[src/rtl/mips_pkg.sv]
// mips_pkg: ALU opcode, ALUOp class and R-type funct constants shared by the pipeline
package mips_pkg;
    localparam logic [3:0] ALU_AND = 4'b0000;
    localparam logic [3:0] ALU_OR  = 4'b0001;
    localparam logic [3:0] ALU_ADD = 4'b0010;
    localparam logic [3:0] ALU_JR  = 4'b0011;
    localparam logic [3:0] ALU_SLL = 4'b0100;
    localparam logic [3:0] ALU_SRL = 4'b0101;
    localparam logic [3:0] ALU_SUB = 4'b0110;
    localparam logic [3:0] ALU_SLT = 4'b0111;
    localparam logic [3:0] ALU_ILL = 4'b1111;

    localparam logic [1:0] AOP_MEM = 2'b00;
    localparam logic [1:0] AOP_BR  = 2'b01;
    localparam logic [1:0] AOP_R   = 2'b10;
    localparam logic [1:0] AOP_ORI = 2'b11;

    localparam logic [5:0] F_ADD = 6'b100000;
    localparam logic [5:0] F_SUB = 6'b100010;
    localparam logic [5:0] F_AND = 6'b100100;
    localparam logic [5:0] F_OR  = 6'b100101;
    localparam logic [5:0] F_SLT = 6'b101010;
    localparam logic [5:0] F_SLL = 6'b000000;
    localparam logic [5:0] F_SRL = 6'b000010;
    localparam logic [5:0] F_JR  = 6'b001000;
endpackage

[src/rtl/id_ex_alu_issue_if.sv]
// id_ex_alu_issue_if: ID-side inputs and EX-side ALU/control outputs of the ID/EX stage
interface id_ex_alu_issue_if #(parameter int DATA_W = 32, parameter int REG_W = 5);
    logic              Stall, Flush, ValidIn;
    logic [1:0]        ALUOp;
    logic [5:0]        Funct;
    logic [REG_W-1:0]  ShamtIn, Rt, Rd;
    logic [DATA_W-1:0] ReadData1, ReadData2, SignImm;
    logic              ALUSrc, RegDst, RegWrite, MemRead, MemWrite, MemtoReg;
    logic [3:0]        OpCode;
    logic [DATA_W-1:0] A, B, StoreData;
    logic [REG_W-1:0]  Shift_amt, WriteReg;
    logic              RegWriteOut, MemReadOut, MemWriteOut, MemtoRegOut;
    logic              ValidOut, JumpReg, Illegal;

    modport master (
        output Stall, Flush, ValidIn, ALUOp, Funct, ShamtIn, Rt, Rd, ReadData1, ReadData2, SignImm,
               ALUSrc, RegDst, RegWrite, MemRead, MemWrite, MemtoReg,
        input  OpCode, A, B, StoreData, Shift_amt, WriteReg, RegWriteOut, MemReadOut, MemWriteOut,
               MemtoRegOut, ValidOut, JumpReg, Illegal
    );
    modport slave (
        input  Stall, Flush, ValidIn, ALUOp, Funct, ShamtIn, Rt, Rd, ReadData1, ReadData2, SignImm,
               ALUSrc, RegDst, RegWrite, MemRead, MemWrite, MemtoReg,
        output OpCode, A, B, StoreData, Shift_amt, WriteReg, RegWriteOut, MemReadOut, MemWriteOut,
               MemtoRegOut, ValidOut, JumpReg, Illegal
    );
endinterface

[src/rtl/id_ex_alu_issue_alu_ctrl_dec.sv]
// alu_ctrl_dec: combinational ALUOp/Funct to ALU opcode, jr and illegal-funct decode
module alu_ctrl_dec
    import mips_pkg::*;
(
    input  logic [1:0] alu_op,
    input  logic [5:0] funct,
    output logic [3:0] op_code,
    output logic       jump_reg,
    output logic       illegal
);
    logic [3:0] r_op;
    always_comb begin
        r_op = funct == F_ADD ? ALU_ADD :
               funct == F_SUB ? ALU_SUB :
               funct == F_AND ? ALU_AND :
               funct == F_OR  ? ALU_OR  :
               funct == F_SLT ? ALU_SLT :
               funct == F_SLL ? ALU_SLL :
               funct == F_SRL ? ALU_SRL :
               funct == F_JR  ? ALU_JR  : ALU_ILL;
        op_code = alu_op == AOP_MEM ? ALU_ADD :
                  alu_op == AOP_BR  ? ALU_SUB :
                  alu_op == AOP_ORI ? ALU_OR  : r_op;
        jump_reg = alu_op == AOP_R && r_op == ALU_JR;
        illegal  = alu_op == AOP_R && r_op == ALU_ILL;
    end
endmodule

[src/rtl/id_ex_alu_issue.sv]
// id_ex_alu_issue: ID/EX register feeding the EX ALU with stall, flush and bubble handling
module id_ex_alu_issue
    import mips_pkg::*;
#(
    parameter int DATA_W = 32,
    parameter int REG_W  = 5
) (
    input logic              clk,
    input logic              rst_n,
    id_ex_alu_issue_if.slave bus
);
    logic [3:0]        op;
    logic              jr, ill;
    logic [DATA_W-1:0] b_sel;
    logic [REG_W-1:0]  sh_sel;

    alu_ctrl_dec u_dec (.alu_op(bus.ALUOp), .funct(bus.Funct), .op_code(op), .jump_reg(jr), .illegal(ill));

    always_comb begin
        b_sel  = bus.ALUSrc ? bus.SignImm : bus.ReadData2;
        sh_sel = (op == ALU_SLL || op == ALU_SRL) ? bus.ShamtIn : '0;
    end

    // jr and illegal instructions must never write state downstream
    always_ff @(posedge clk) begin
        if (!rst_n || bus.Flush || (!bus.Stall && !bus.ValidIn)) begin
            bus.OpCode      <= ALU_AND;
            bus.A           <= '0;
            bus.B           <= '0;
            bus.Shift_amt   <= '0;
            bus.WriteReg    <= '0;
            bus.StoreData   <= '0;
            bus.RegWriteOut <= 1'b0;
            bus.MemReadOut  <= 1'b0;
            bus.MemWriteOut <= 1'b0;
            bus.MemtoRegOut <= 1'b0;
            bus.ValidOut    <= 1'b0;
            bus.JumpReg     <= 1'b0;
            bus.Illegal     <= 1'b0;
        end else if (!bus.Stall) begin
            bus.OpCode      <= op;
            bus.A           <= bus.ReadData1;
            bus.B           <= b_sel;
            bus.Shift_amt   <= sh_sel;
            bus.WriteReg    <= bus.RegDst ? bus.Rd : bus.Rt;
            bus.StoreData   <= bus.ReadData2;
            bus.RegWriteOut <= bus.RegWrite && !(jr || ill);
            bus.MemReadOut  <= bus.MemRead && !(jr || ill);
            bus.MemWriteOut <= bus.MemWrite && !(jr || ill);
            bus.MemtoRegOut <= bus.MemtoReg;
            bus.ValidOut    <= 1'b1;
            bus.JumpReg     <= jr;
            bus.Illegal     <= ill;
        end
    end
endmodule

[src/flat_wrapper.sv]
// flat-port wrapper written by rule: the top's interface ports become plain ports
module id_ex_alu_issue_flat import mips_pkg::*;
#(
    parameter int DATA_W = 32,
    parameter int REG_W  = 5
)
  (clk, rst_n, bus_Stall, bus_Flush, bus_ValidIn, bus_ALUOp, bus_Funct, bus_ShamtIn, bus_Rt, bus_Rd, bus_ReadData1, bus_ReadData2, bus_SignImm, bus_ALUSrc, bus_RegDst, bus_RegWrite, bus_MemRead, bus_MemWrite, bus_MemtoReg, bus_OpCode, bus_A, bus_B, bus_StoreData, bus_Shift_amt, bus_WriteReg, bus_RegWriteOut, bus_MemReadOut, bus_MemWriteOut, bus_MemtoRegOut, bus_ValidOut, bus_JumpReg, bus_Illegal);
  id_ex_alu_issue_if #(.DATA_W(DATA_W), .REG_W(REG_W)) bus_i ();
  input logic clk;
  input logic rst_n;
  input wire logic [$bits(bus_i.Stall)-1:0] bus_Stall;
  input wire logic [$bits(bus_i.Flush)-1:0] bus_Flush;
  input wire logic [$bits(bus_i.ValidIn)-1:0] bus_ValidIn;
  input wire logic [$bits(bus_i.ALUOp)-1:0] bus_ALUOp;
  input wire logic [$bits(bus_i.Funct)-1:0] bus_Funct;
  input wire logic [$bits(bus_i.ShamtIn)-1:0] bus_ShamtIn;
  input wire logic [$bits(bus_i.Rt)-1:0] bus_Rt;
  input wire logic [$bits(bus_i.Rd)-1:0] bus_Rd;
  input wire logic [$bits(bus_i.ReadData1)-1:0] bus_ReadData1;
  input wire logic [$bits(bus_i.ReadData2)-1:0] bus_ReadData2;
  input wire logic [$bits(bus_i.SignImm)-1:0] bus_SignImm;
  input wire logic [$bits(bus_i.ALUSrc)-1:0] bus_ALUSrc;
  input wire logic [$bits(bus_i.RegDst)-1:0] bus_RegDst;
  input wire logic [$bits(bus_i.RegWrite)-1:0] bus_RegWrite;
  input wire logic [$bits(bus_i.MemRead)-1:0] bus_MemRead;
  input wire logic [$bits(bus_i.MemWrite)-1:0] bus_MemWrite;
  input wire logic [$bits(bus_i.MemtoReg)-1:0] bus_MemtoReg;
  output wire logic [$bits(bus_i.OpCode)-1:0] bus_OpCode;
  output wire logic [$bits(bus_i.A)-1:0] bus_A;
  output wire logic [$bits(bus_i.B)-1:0] bus_B;
  output wire logic [$bits(bus_i.StoreData)-1:0] bus_StoreData;
  output wire logic [$bits(bus_i.Shift_amt)-1:0] bus_Shift_amt;
  output wire logic [$bits(bus_i.WriteReg)-1:0] bus_WriteReg;
  output wire logic [$bits(bus_i.RegWriteOut)-1:0] bus_RegWriteOut;
  output wire logic [$bits(bus_i.MemReadOut)-1:0] bus_MemReadOut;
  output wire logic [$bits(bus_i.MemWriteOut)-1:0] bus_MemWriteOut;
  output wire logic [$bits(bus_i.MemtoRegOut)-1:0] bus_MemtoRegOut;
  output wire logic [$bits(bus_i.ValidOut)-1:0] bus_ValidOut;
  output wire logic [$bits(bus_i.JumpReg)-1:0] bus_JumpReg;
  output wire logic [$bits(bus_i.Illegal)-1:0] bus_Illegal;
  assign bus_i.Stall = bus_Stall;
  assign bus_i.Flush = bus_Flush;
  assign bus_i.ValidIn = bus_ValidIn;
  assign bus_i.ALUOp = bus_ALUOp;
  assign bus_i.Funct = bus_Funct;
  assign bus_i.ShamtIn = bus_ShamtIn;
  assign bus_i.Rt = bus_Rt;
  assign bus_i.Rd = bus_Rd;
  assign bus_i.ReadData1 = bus_ReadData1;
  assign bus_i.ReadData2 = bus_ReadData2;
  assign bus_i.SignImm = bus_SignImm;
  assign bus_i.ALUSrc = bus_ALUSrc;
  assign bus_i.RegDst = bus_RegDst;
  assign bus_i.RegWrite = bus_RegWrite;
  assign bus_i.MemRead = bus_MemRead;
  assign bus_i.MemWrite = bus_MemWrite;
  assign bus_i.MemtoReg = bus_MemtoReg;
  assign bus_OpCode = bus_i.OpCode;
  assign bus_A = bus_i.A;
  assign bus_B = bus_i.B;
  assign bus_StoreData = bus_i.StoreData;
  assign bus_Shift_amt = bus_i.Shift_amt;
  assign bus_WriteReg = bus_i.WriteReg;
  assign bus_RegWriteOut = bus_i.RegWriteOut;
  assign bus_MemReadOut = bus_i.MemReadOut;
  assign bus_MemWriteOut = bus_i.MemWriteOut;
  assign bus_MemtoRegOut = bus_i.MemtoRegOut;
  assign bus_ValidOut = bus_i.ValidOut;
  assign bus_JumpReg = bus_i.JumpReg;
  assign bus_Illegal = bus_i.Illegal;
  id_ex_alu_issue #(.DATA_W(DATA_W), .REG_W(REG_W)) u_core (.clk(clk), .rst_n(rst_n), .bus(bus_i));
endmodule
[config.mk]
export PLATFORM = asap7
export DESIGN_NAME = id_ex_alu_issue_flat
export DESIGN_NICKNAME = d
export VERILOG_FILES = /design/src/rtl/mips_pkg.sv /design/src/rtl/id_ex_alu_issue_if.sv /design/src/rtl/id_ex_alu_issue_alu_ctrl_dec.sv /design/src/rtl/id_ex_alu_issue.sv /design/src/flat_wrapper.sv
export SDC_FILE = /design/constraint.sdc
export NUM_CORES = 1
export LEC_CHECK = 0
export BUFFER_PORTS_ARGS = -buffer_cell BUFx2_ASAP7_75t_R
export CAP_MARGIN = 20
export CORE_MARGIN = 1
export CORE_UTILIZATION = 37
export CORNER = BC
export DETAILED_ROUTE_END_ITERATION = 12
export PLACE_DENSITY = 0.67
export SYNTH_ARGS = -nofsm -noshare
export SYNTH_HDL_FRONTEND = slang
export SYNTH_SLANG_ARGS = --single-unit
[constraint.sdc]
# times in ps, capacitances in fF
create_clock -name clk -period 120 [get_ports clk]
set_input_delay 6 -clock clk [delete_from_list [all_inputs] [get_ports clk]]
set_output_delay 6 -clock clk [all_outputs]
set_load 1 [all_outputs]
After elaboration in Yosys (flattened, before gate mapping)
Cells that the tools add are included.
W data, S select, Z words.
{ "totals": {"rom_bits": 0, "regBits": 117, "wordCells": 57, "n_memories": 0, "ram_bits": 0, "latch_bits": 0, "inputBits": 130} }
{ "op_classes": {"div_mod_pow": 0, "magnitude_cmp": 0, "reduce_logical": 16, "shifts": 0, "eq_ne": 14, "add_sub_neg": 0, "n_mul": 0, "bitwise_logic": 0, "mux": 14} }
{ "op_table": {"columns": ["operator", "n"], "rows": [
  ["$mux W4", 11],
  ["$mux W32", 1],
  ["$eq A6 B6 Y1 const B", 5],
  ["$mux W5", 2],
  ["$eq A4 B3 Y1 const B", 2],
  ["$eq A6 B2 Y1 const B", 1],
  ["$eq A6 B4 Y1 const B", 1],
  ["$logic_and A1 B1 Y1", 6],
  ["$logic_not A6 Y1", 1],
  ["$eq A2 B2 Y1 const B", 2],
  ["$eq A4 B2 Y1 const B", 1],
  ["$eq A4 B4 Y1 const B", 1],
  ["$logic_not A1 Y1", 4],
  ["$logic_or A1 B1 Y1", 4],
  ["$eq A2 B1 Y1 const B", 1],
  ["$logic_not A2 Y1", 1]
]} }

Logic depth before layout (Yosys ltp)
Gate-level depths: netlist of run 1.
{ "logic_depth": {"ltp_word": 15, "ltp_mapped": 5} }

By module
From an unflattened synthesis of run 1, not the netlist that was laid out.
{ "hier_totals": {"hier_cells": 628, "hier_area_um2": 77.070} }
{ "by_module_without_submodules": {"columns": ["mod", "area_each_um2", "n_inst", "cells_per_inst"], "rows": [
  ["id_ex_alu_issue", 74.343, 1, 597],
  ["alu_ctrl_dec", 2.726, 1, 31]
]} }

Least setup slack after synthesis of run 1
No wires, ideal clock.
{ "synth_timing": {"path_type": "input port to flip-flop", "from": "input port bus_Funct[0]", "to": "register, netlist name u_core.bus.Shift_amt[0]", "setup_slack_ps": -14.4, "t_arrival_ps": 127.1, "path_stages": 5, "path_buffers": 0, "t_required_ps": 112.7, "setup_ps": 7.3, "path_cell_list": "OR4x1 OR3x1 OA211x2 AND5x2 AO22x2"} }
{ "synth_via": {"elab_chain_len": 15, "elab_cells_between_ends": 23, "classes_between": "eq/ne (9); mux (12); reduce/logical (2)"} }
{ "synth_rtl": {"columns": ["element", "line_no", "source"], "rows": [
  ["start, declared", "flat_wrapper.sv:15", "input wire logic [$bits(bus_i.Funct)-1:0] bus_Funct;"],
  ["$eq A6 B4 Y1", "id_ex_alu_issue_alu_ctrl_dec.sv:20", "funct == F_JR ? ALU_JR : ALU_ILL;"],
  ["$mux W4", "id_ex_alu_issue_alu_ctrl_dec.sv:20", null],
  ["$mux W4", "id_ex_alu_issue_alu_ctrl_dec.sv:19", "funct == F_SRL ? ALU_SRL :"],
  ["$mux W4", "id_ex_alu_issue_alu_ctrl_dec.sv:18", "funct == F_SLL ? ALU_SLL :"],
  ["$mux W4", "id_ex_alu_issue_alu_ctrl_dec.sv:17", "funct == F_SLT ? ALU_SLT :"],
  ["$mux W4", "id_ex_alu_issue_alu_ctrl_dec.sv:16", "funct == F_OR ? ALU_OR :"],
  ["$mux W4", "id_ex_alu_issue_alu_ctrl_dec.sv:15", "funct == F_AND ? ALU_AND :"],
  ["$mux W4", "id_ex_alu_issue_alu_ctrl_dec.sv:14", "funct == F_SUB ? ALU_SUB :"],
  ["$mux W4 *", "id_ex_alu_issue_alu_ctrl_dec.sv:13", "r_op = funct == F_ADD ? ALU_ADD :"],
  ["$mux W4 *", "id_ex_alu_issue_alu_ctrl_dec.sv:23", "alu_op == AOP_ORI ? ALU_OR : r_op;"],
  ["$mux W4 *", "id_ex_alu_issue_alu_ctrl_dec.sv:22", "alu_op == AOP_BR ? ALU_SUB :"],
  ["$mux W4 *", "id_ex_alu_issue_alu_ctrl_dec.sv:21", "op_code = alu_op == AOP_MEM ? ALU_ADD :"],
  ["$eq A4 B3 Y1", "id_ex_alu_issue.sv:21", "sh_sel = (op == ALU_SLL || op == ALU_SRL) ? bus.ShamtIn : '0;"],
  ["$logic_or A1 B1 Y1 *", "id_ex_alu_issue.sv:21", null],
  ["$mux W5 *", "id_ex_alu_issue.sv:21", null]
]} }
Every way passes the cells marked *; elsewhere a longest branch is shown, timed or not.
A chain may end at the register's enable or synchronous reset.

Worst setup path in the final report of run 1
{ "layout_timing": {"from": "register, netlist name u_core.bus.B[19]", "to": "output port bus_B[19]"} }
{ "layout_rtl": {"columns": ["element", "line_no", "source"], "rows": [
  ["end, declared", "flat_wrapper.sv:30", "output wire logic [$bits(bus_i.B)-1:0] bus_B;"]
]} }
No word-level cell between the ends.

==> impl_metrics.py, run 1 <==
metrics = {
    "run_status": {
        "status": "finished with violations",
        "violations": "setup timing",
    },
    "finish": {
        "mostFrequentLayoutCell": "BUFx2",
        "area.growth.synth_to_final_pct": 70.1,
        "drive_above_1_share": 0.715,
        "fillers": 923,
        "ff_latch_area_um2": 33.8,
        "finalNonFillerCells": 1286,
        "postLayoutCellArea_um2": 127,
        "n_antenna_cell": 0,
        "fin_nets": 1300,
        "layout_common_cells": "BUFx2, BUFx3, INVx1",
        "multiInputGateArea_um2": 32.3,
    },
    "cts": {
        "cts_sinks": 116,
        "cts-root-buf": "BUFx4",
        "clk_pin_slew_worst_paths_ps": 11,
        "cts_tree": "done",
        "cts_inserted_buffers": 17,
        "htreeDepth": 4,
        "cts.path.max_buffers": 2,
        "clk_latency_ps": 60,
    },
    "detailed_routing": {
        "wl_m4_um": 326,
        "drt_iter0_drc": 102,
        "viasPerCell": 6.02,
        "final_antenna_net_count": 0,
        "dr.pass1.iters": 4,
        "wl_per_cell_um": 1.77,
        "wirelength_mm": 2.28,
        "wl_m3_mm": 1.05,
        "wl_m2_um": 804,
        "vias": 7736,
        "route.detailed.drc": 0,
    },
    "sta": {
        "fin_crit_sh": 1.09,
        "setup_viol": 117,
        "rsz0062_at_grt": "true",
        "clock_skew_ps": 0,
        "hold_violations": 0,
        "tightest_slew_ps": 61.9,
        "slew_viol_final": 0,
        "min_period_ps": 131,
        "fmax_ghz": 7.61,
        "relSlewSlack": 0.806,
        "fin_ws_ps": -11.4,
    },
    "placed_design": {
        "io_buffer_count": 246,
        "place.gp.congestion": 0.570,
        "place_ws_ps": -28.1,
        "place_inst": 949,
        "dpl_cell_area_um2": 96.6,
        "hpwl_mm": 1.44,
    },
    "global_route": {
        "overflow": 0,
        "grt_pass1_vias": 7230,
        "grt_max_degree": 31,
        "grt_pass1_wl_mm": 3.37,
        "grt_usage": 0.0988,
    },
    "floorplan": {
        "row_count": 52,
        "core_area_um2": 199,
        "ios": 247,
        "die_x_um": 16.2,
        "die_area_um2": 263,
        "start_util": 0.377,
        "dieHeight_um": 16.2,
    },
    "setup_path": {
        "critPathLaunchType": "register",
        "crit_arrival_ps": 125,
        "path_cells": "INVx1, BUFx3",
        "max_stage_delay_ps": 42,
        "critPathCaptureType": "output port",
        "worst-path-max-fanout": 2,
        "criticalPathCategory": "register to output port",
        "cpMaxStageDelayCell": "DFFHQNx1",
        "worstPathRequired_ps": 114,
    },
    "run": {
        "drv_cap": 0,
    },
    "synth": {
        "yosysSeqAreaShare": 0.452,
        "synth_seq_cells": 116,
        "syn_avg_cell_area_um2": 0.123,
        "synth_fp_nets": 737,
        "syn_area_um2": 74.8,
        "yosysWarnings": 1,
        "synth.distinct_cells": 21,
        "synth_cells": 607,
    },
    "pwr": {
        "powerDensity_nw_per_um2": 32300,
        "p_leak_nw": 92.0,
        "vdd_ir_drop_max_v": 0.0163,
    },
    "min_path": {
        "hold_path_class": "input port to register",
    },
}
## synthesized netlist by cell type
library cell | number | area [um2]
INVx1 | 127 | 5.55
DFFHQNx1 | 116 | 33.8
OA211x2 | 107 | 12.5
OR2x2 | 65 | 5.69
BUFx2 | 43 | 3.13
AND2x2 | 40 | 3.50
AO21x1 | 39 | 3.41
NAND2x1 | 38 | 3.32
AO22x2 | 5 | 0.729
AND3x1 | 4 | 0.350
OA21x2 | 4 | 0.408
OR4x1 | 4 | 0.408
AO32x1 | 3 | 0.350
NOR2x1 | 3 | 0.262
AOI211x1 | 2 | 0.350
OR3x1 | 2 | 0.175
AND5x2 | 1 | 0.292
AO31x2 | 1 | 0.233
MAJx2 | 1 | 0.131
OR4x2 | 1 | 0.117
OR5x1 | 1 | 0.117
## where the power goes
group,total [mW],switching (mW),internal (mW)
combinational,0.786,0.290,0.496
clock,1.79,0.712,1.07
sequential,1.54,0.0204,1.52
## state kept, by name (all words and copies together), names as in the netlist
signal,cells
u_core.bus.A,32
u_core.bus.B,32
u_core.bus.StoreData,32
u_core.bus.Shift_amt,5
u_core.bus.WriteReg,5
u_core.bus.OpCode,3
u_core.bus.Illegal,1
u_core.bus.JumpReg,1
u_core.bus.MemReadOut,1
u_core.bus.MemWriteOut,1
u_core.bus.MemtoRegOut,1
u_core.bus.RegWriteOut,1
u_core.bus.ValidOut,1
## worst paths after layout
check	start	end	slack (ps)	cells past startpoint
hold reg to reg	u_core.bus.JumpReg$_SDFFE_PP0N_	u_core.bus.JumpReg$_SDFFE_PP0N_	48	2
setup reg to reg	u_core.bus.B[19]$_SDFFE_PP0N_	u_core.bus.B[19]$_SDFFE_PP0N_	14	4
setup / recovery	u_core.bus.B[19]$_SDFFE_PP0N_	bus_B[19]	-11	2
hold / removal	bus_Rd[4]	u_core.bus.WriteReg[4]$_SDFFE_PP0N_	2	5
## critical path: cells and delay by family (launching register included)
family	cells	cell delay [ps]
flip-flops	1	42
buffers and inverters	2	22
## through the flow
stage,utilization,setup TNS (ps),total power [mW],hold WS (ps)
global route,0.641,-1431,4.21,-0.000749
detailed placement,0.486,-1673,2.13,20.4
finish,0.641,-775,4.12,1.84
CTS,0.620,-868,4.08,-17.9
floorplan,-,-86.6,1.91,8.47
global placement,0.486,-1636,2.12,20.4
## metal layers
layer	part of all wire	vias to the layer above	track usage
M7	0	-	0
M3	0.46	607	0.187
M5	0.040	0	0.0310
M4	0.14	118	0.0559
M6	0	0	0
M1	-	3092	-
M2	0.35	3919	0.211
## cell families after synthesis
kind of cell	synth area share
compound gates	0.240
fa+ha+maj	0.00175
buf+inv	0.116
flops	0.452
simple gates	0.190
## final cells by class
class,count,share of cell area
well taps,104,0.0238
inverters,127,0.0439
clock buffers,19,0.0333
clock inverters,12,0.0119
repair buffers,587,0.367
multi-input cells,321,0.254
flip-flops and latches,116,0.266
## repair_timing
| item | CTS | global route |
|---|---|---|
| setup endpoints to repair | 117 | 117 |
| endpoints found under the hold margin | 114 | 27 |
| gates resized for setup | 118 | 0 |
| setup buffers | 46 | 16 |
| hold buffers | 207 | 37 |
(Power assumes the default switching activity.)
==> run 2, diff against run 1 <==
Settings changed: BUFFER_PORTS_ARGS -buffer_cell BUFx2_ASAP7_75t_R to -buffer_cell BUFx4_ASAP7_75t_R.
==> run 2 against run 1 <==
Against the previous run:
- the flow still finishes with violations (setup timing)
- core utilization rose by 2.8 points
- worst setup slack got worse by 2.1 ps
- clock-buffer cell count up 5
- worst hold slack got worse by 0.86 ps
- combinational power rose by 8.0%
- final cell count fell by 2.2%
- critical path depth unchanged
- die area unchanged
- final area grew 4.3%
- critical path type unchanged
- critical endpoint is now bus_B[25]
==> impl_metrics.py, run 2 (synthesis gave the netlist of run 1 again) <==
metrics = {
    "floorplan": {
        "dieHeight_um": 16.2,
        "row_count": 52,
        "die_area_um2": 263,
        "die_x_um": 16.2,
        "core_area_um2": 199,
        "ios": 247,
        "start_util": 0.377,
    },
    "setup_path": {
        "critPathLaunchType": "register",
        "worstPathRequired_ps": 114,
        "crit_arrival_ps": 127,
        "reg2reg_from": "u_core.bus.Shift_amt[2]$_SDFFE_PP0N_",
        "worst-path-max-fanout": 2,
        "r2r-end": "u_core.bus.Shift_amt[2]$_SDFFE_PP0N_",
        "critPathCaptureType": "output port",
        "worstRegToRegCells": 5,
        "criticalPathCategory": "register to output port",
        "rrSetupSlack_ps": 12,
    },
    "global_route": {
        "grt_pass1_vias": 7343,
        "grt_max_degree": 39,
        "grt_pass1_wl_mm": 3.48,
        "overflow": 0,
        "grt_usage": 0.101,
    },
    "detailed_routing": {
        "vias": 7441,
        "wl_per_cell_um": 1.78,
        "route.detailed.drc": 0,
        "final_antenna_net_count": 0,
        "wirelength_mm": 2.24,
        "dr.pass1.iters": 3,
        "drt_iter0_drc": 199,
        "viasPerCell": 5.91,
    },
    "min_path": {
        "min-delay-start": "bus_RegWrite",
        "worstHoldPathCells": 5,
        "hold_path_class": "input port to register",
        "min_to": "u_core.bus.RegWriteOut$_SDFFE_PP0N_",
    },
    "run_status": {
        "status": "finished with violations",
        "violations": "setup timing",
    },
    "placed_design": {
        "hpwl_mm": 1.53,
        "dpl_cell_area_um2": 104,
        "io_buffer_count": 246,
        "place.gp.congestion": 0.561,
    },
    "sta": {
        "relSlewSlack": 0.861,
        "slew_viol_final": 0,
        "setup_viol": 117,
        "tightest_slew_ps": 44.5,
        "hold_violations": 0,
        "min_period_ps": 133,
        "clock_skew_ps": 0,
        "fmax_ghz": 7.49,
        "rsz0062_at_grt": "true",
        "fin_crit_sh": 1.11,
        "whs_ps": 0.975,
        "fin_ws_ps": -13.5,
    },
    "finish": {
        "drive_above_1_share": 0.717,
        "reg_top3": "u_core.bus.A x32, u_core.bus.B x32, u_core.bus.StoreData x32",
        "layout_common_cells": "BUFx2, BUFx4, DFFHQNx1",
        "fin_nets": 1271,
        "postLayoutCellArea_um2": 133,
        "fillers": 944,
        "area.growth.synth_to_final_pct": 77.4,
        "mostFrequentLayoutCell": "BUFx2",
        "n_antenna_cell": 0,
    },
    "cts": {
        "htreeDepth": 4,
        "cts_sinks": 116,
        "cts-root-buf": "BUFx4",
        "clk_latency_ps": 60,
        "cts.path.max_buffers": 2,
        "cts_tree": "done",
        "clk_pin_slew_worst_paths_ps": 11,
        "cts_inserted_buffers": 17,
    },
    "pwr": {
        "powerDensity_nw_per_um2": 32100,
        "vdd_ir_drop_max_v": 0.0117,
        "p_leak_nw": 99.6,
        "totalPowerFinal_mw": 4.26,
    },
    "run": {
        "drv_cap": 0,
    },
}
[run 2: stage by stage]
step	utilization	instances	worst slack, ps	setup TNS [ps]
2_1_floorplan	-	607	-8.40	-86.6
3_3_place_gp	0.521	946	-31.1	-1943
3_5_place_dp	0.521	946	-33.1	-2028
4_1_cts	0.654	1228	-15.7	-1067
5_1_grt	0.668	1258	-19.6	-1474
6_report	0.668	1258	-13.5	-851
[run 2: report_power, final]
group          leakage (nW)  switching (mW)  internal [mW]  total [mW]
Combinational          75.3           0.290          0.559       0.849
Clock                  5.26           0.670           1.20        1.87
Sequential             19.0          0.0209           1.53        1.55
[run 2: how the worst max path moves through the flow]
stage	startpoint	endpoint	cells after the start
after floorplan	bus_Funct[0]	u_core.bus.Shift_amt[0]$_SDFFE_PP0N_	5
after global placement	bus_Funct[2]	u_core.bus.Shift_amt[1]$_SDFFE_PP0N_	6
after detailed placement	bus_Funct[2]	u_core.bus.Shift_amt[2]$_SDFFE_PP0N_	6
after CTS	u_core.bus.B[25]$_SDFFE_PP0N_	bus_B[25]	2
after global routing	u_core.bus.B[25]$_SDFFE_PP0N_	bus_B[25]	2
final	u_core.bus.B[25]$_SDFFE_PP0N_	bus_B[25]	2
[run 2: repair_timing]
action                                  4_1_cts  5_1_grt
pin swaps                                     0        0
endpoints found under the hold margin       114       10
endpoints found under the setup margin      117      117
setup buffers                                44       19
hold buffers                                206       11
gates resized for setup                     124       14
[run 2: cell type report]
cell class / instances / area, um2 / share of cell area
Multi-Input combinational cell: 321 / 32.3 / 0.244
Clock inverter: 8 / 0.685 / 0.00516
Inverter: 127 / 5.73 / 0.0432
Clock buffer: 24 / 4.97 / 0.0375
Sequential cell: 116 / 33.8 / 0.255
Timing Repair Buffer: 558 / 52.2 / 0.393
Tap cell: 104 / 3.03 / 0.0228
[run 2: layer usage]
metal	GRT usage	vias up	wire length [um]
M2	0.213	3769	805
M3	0.192	510	1020
M1	-	3035	-
M6	0	0	0
M4	0.0568	125	311
M7	0	-	0
M5	0.0365	2	108
[run 2: worst max-delay path: stages (launching register included)]
cell and delay (ps):
DFFHQNx1 41, INVx1 11, BUFx4f 15
==> run 3, diff against run 2 <==
Settings changed: BUFFER_PORTS_ARGS -buffer_cell BUFx4_ASAP7_75t_R to unset, CORE_UTILIZATION 37 to 50, DONT_BUFFER_PORTS set to 1, PLACE_DENSITY 0.67 to 0.7.
==> run 3 against run 2 <==
Against the previous run:
- the run ends with hold timing, slew limit, setup timing unresolved
- core utilization is 6.5 points higher
- final area is 18% lower
- non-clock buffer count is 193 lower
- final cell count is 16% lower
- worst setup slack worse by 100 ps
- clock power is 19% higher
- largest cell class is now registers
==> impl_metrics.py, run 3 (synthesis gave the netlist of run 1 again) <==
metrics = {
    "sta": {
        "whs_ps": -20.6,
        "setup_viol": 89,
        "min_period_ps": 237,
        "fin_crit_sh": 1.97,
        "fmax_ghz": 4.23,
        "slew_viol_final": 110,
        "fin_ws_ps": -117,
        "relSlewSlack": -0.678,
        "rsz0062_at_grt": "true",
        "tightest_slew_ps": 537,
        "clock_skew_ps": 0,
        "hold_violations": 12,
    },
    "detailed_routing": {
        "final_antenna_net_count": 0,
        "drt_iter0_drc": 185,
        "dr.pass1.iters": 4,
        "vias": 6923,
        "route.detailed.drc": 0,
        "viasPerCell": 6.59,
        "wirelength_mm": 2.09,
        "wl_per_cell_um": 1.99,
    },
    "pwr": {
        "p_int_mw": 3.46,
        "p_clk_frac": 0.508,
        "powerDensity_nw_per_um2": 40200,
        "totalPowerFinal_mw": 4.37,
        "comb_power_share": 0.138,
        "p_switching_mw": 0.908,
        "p_leak_nw": 77.3,
        "vdd_ir_drop_max_v": 0.0166,
        "seqPwrFrac": 0.354,
        "p_sw_frac": 0.208,
    },
    "floorplan": {
        "start_util": 0.505,
        "core_area_um2": 148,
        "ios": 247,
        "dieHeight_um": 14.2,
        "row_count": 45,
        "die_area_um2": 203,
        "die_x_um": 14.2,
    },
    "global_route": {
        "overflow": 0,
        "grt_max_degree": 153,
        "grt_pass1_wl_mm": 2.71,
        "grt_usage": 0.106,
        "grt_pass1_vias": 5808,
    },
    "placed_design": {
        "place_inst": 667,
        "place.gp.congestion": 0.609,
        "io_buffer_count": 0,
        "hpwl_mm": 1.20,
        "place_ws_ps": -14.1,
    },
    "setup_path": {
        "critPathCaptureType": "register",
        "worstPathRequired_ps": 169,
        "crit_arrival_ps": 285,
        "reg2reg_from": "u_core.bus.B[21]$_SDFFE_PP0N_",
        "worstRegToRegCells": 4,
        "critPathLaunchType": "input port",
        "worst-path-max-fanout": 152,
        "rrSetupSlack_ps": -1,
        "r2r-end": "u_core.bus.B[21]$_SDFFE_PP0N_",
        "criticalPathCategory": "input port to register",
    },
    "cts": {
        "cts.path.max_buffers": 2,
        "cts_sinks": 116,
        "cts_inserted_buffers": 17,
        "clk_pin_slew_worst_paths_ps": 11,
        "cts_tree": "done",
        "cts-root-buf": "BUFx4",
        "clk_latency_ps": 60,
        "htreeDepth": 4,
    },
    "finish": {
        "mostFrequentLayoutCell": "BUFx2",
        "drive_above_1_share": 0.649,
        "fin_nets": 1078,
        "area.growth.synth_to_final_pct": 45.3,
        "ff_latch_area_um2": 33.8,
        "layout_common_cells": "BUFx2, INVx1, DFFHQNx1",
        "fillers": 604,
        "reg_top3": "u_core.bus.A x32, u_core.bus.B x32, u_core.bus.StoreData x32",
        "multiInputGateArea_um2": 32.3,
        "utilization": 0.733,
        "n_antenna_cell": 0,
        "finalNonFillerCells": 1051,
    },
    "run_status": {
        "violations": "hold timing, slew limit, setup timing",
        "status": "finished with violations",
    },
    "run": {
        "drv_cap": 0,
    },
    "min_path": {
        "worstHoldPathCells": 3,
        "min_to": "u_core.bus.Shift_amt[4]$_SDFFE_PP0N_",
        "min-delay-start": "rst_n",
        "hold_path_class": "input port to register",
    },
}
==> run 3: changes by cell type in the layout (fill, tap and decap cells not counted), sizes merged <==
| cell | before | now |
|---|---|---|
| INV | 135 | 131 |
| BUF | 582 | 393 |
==> run 3: metal layers <==
metal,vias up,wire length [um],GRT usage
M3,602,1030,0.208
M7,-,0,0
M4,169,292,0.0559
M5,0,147,0.0460
M1,2649,-,-
M6,0,0,0
M2,3503,614,0.209
==> run 3: worst max path at each step <==
stage | startpoint | end | slack, ps | depth (start not counted)
finish | bus_Stall | u_core.bus.B[21]$_SDFFE_PP0N_ | -117 | 3
global route | u_core.bus.B[8]$_SDFFE_PP0N_ | bus_B[8] | -3 | 1
CTS | u_core.bus.B[18]$_SDFFE_PP0N_ | bus_B[18] | -0.4 | 1
detailed placement | bus_Funct[0] | u_core.bus.Shift_amt[3]$_SDFFE_PP0N_ | -14 | 5
global placement | bus_Funct[0] | u_core.bus.Shift_amt[2]$_SDFFE_PP0N_ | -13 | 5
floorplan | bus_Funct[0] | u_core.bus.Shift_amt[0]$_SDFFE_PP0N_ | -8 | 5
==> run 3: final cells by class <==
class                      instances  area share
timing repair buffer             365       0.253
inverter                         127      0.0514
clock buffer                      28      0.0593
sequential                       116       0.311
multi-input combinational        321       0.297
clock inverter                     4     0.00349
tap                               90      0.0241
==> run 3: power by group through the flow <==
stage	Combinational, mW	Sequential, mW	Clock [mW]
floorplan	0.327	1.59	0
finish	0.603	1.55	2.22
global placement	0.305	1.59	0
global route	0.593	1.55	2.27
detailed placement	0.308	1.59	0
CTS	0.417	1.55	2.22
==> run 3: worst max-delay path: stages <==
cell and delay [ps]:
NAND2x1 67, OA211x2 28, BUFx2 16
==> run 3: what timing repair did <==
item | 4_1_cts | 5_1_grt
setup buffers | 3 | 31
gates resized for setup | 1 | 1
hold endpoints to repair | 115 | 75
hold buffers | 142 | 176
pin swaps | 0 | 0
endpoints found under the setup margin | 4 | 43
==> run 3: through the flow <==
| step | setup TNS (ps) | instance area (um2) |
|---|---|---|
| final | -5750 | 109 |
| after detailed placement | -320 | 75.7 |
| after global placement | -270 | 75.7 |
| after CTS | -0.437 | 93.2 |
| after floorplan | -86.6 | 75.2 |
| after global routing | -48.3 | 109 |
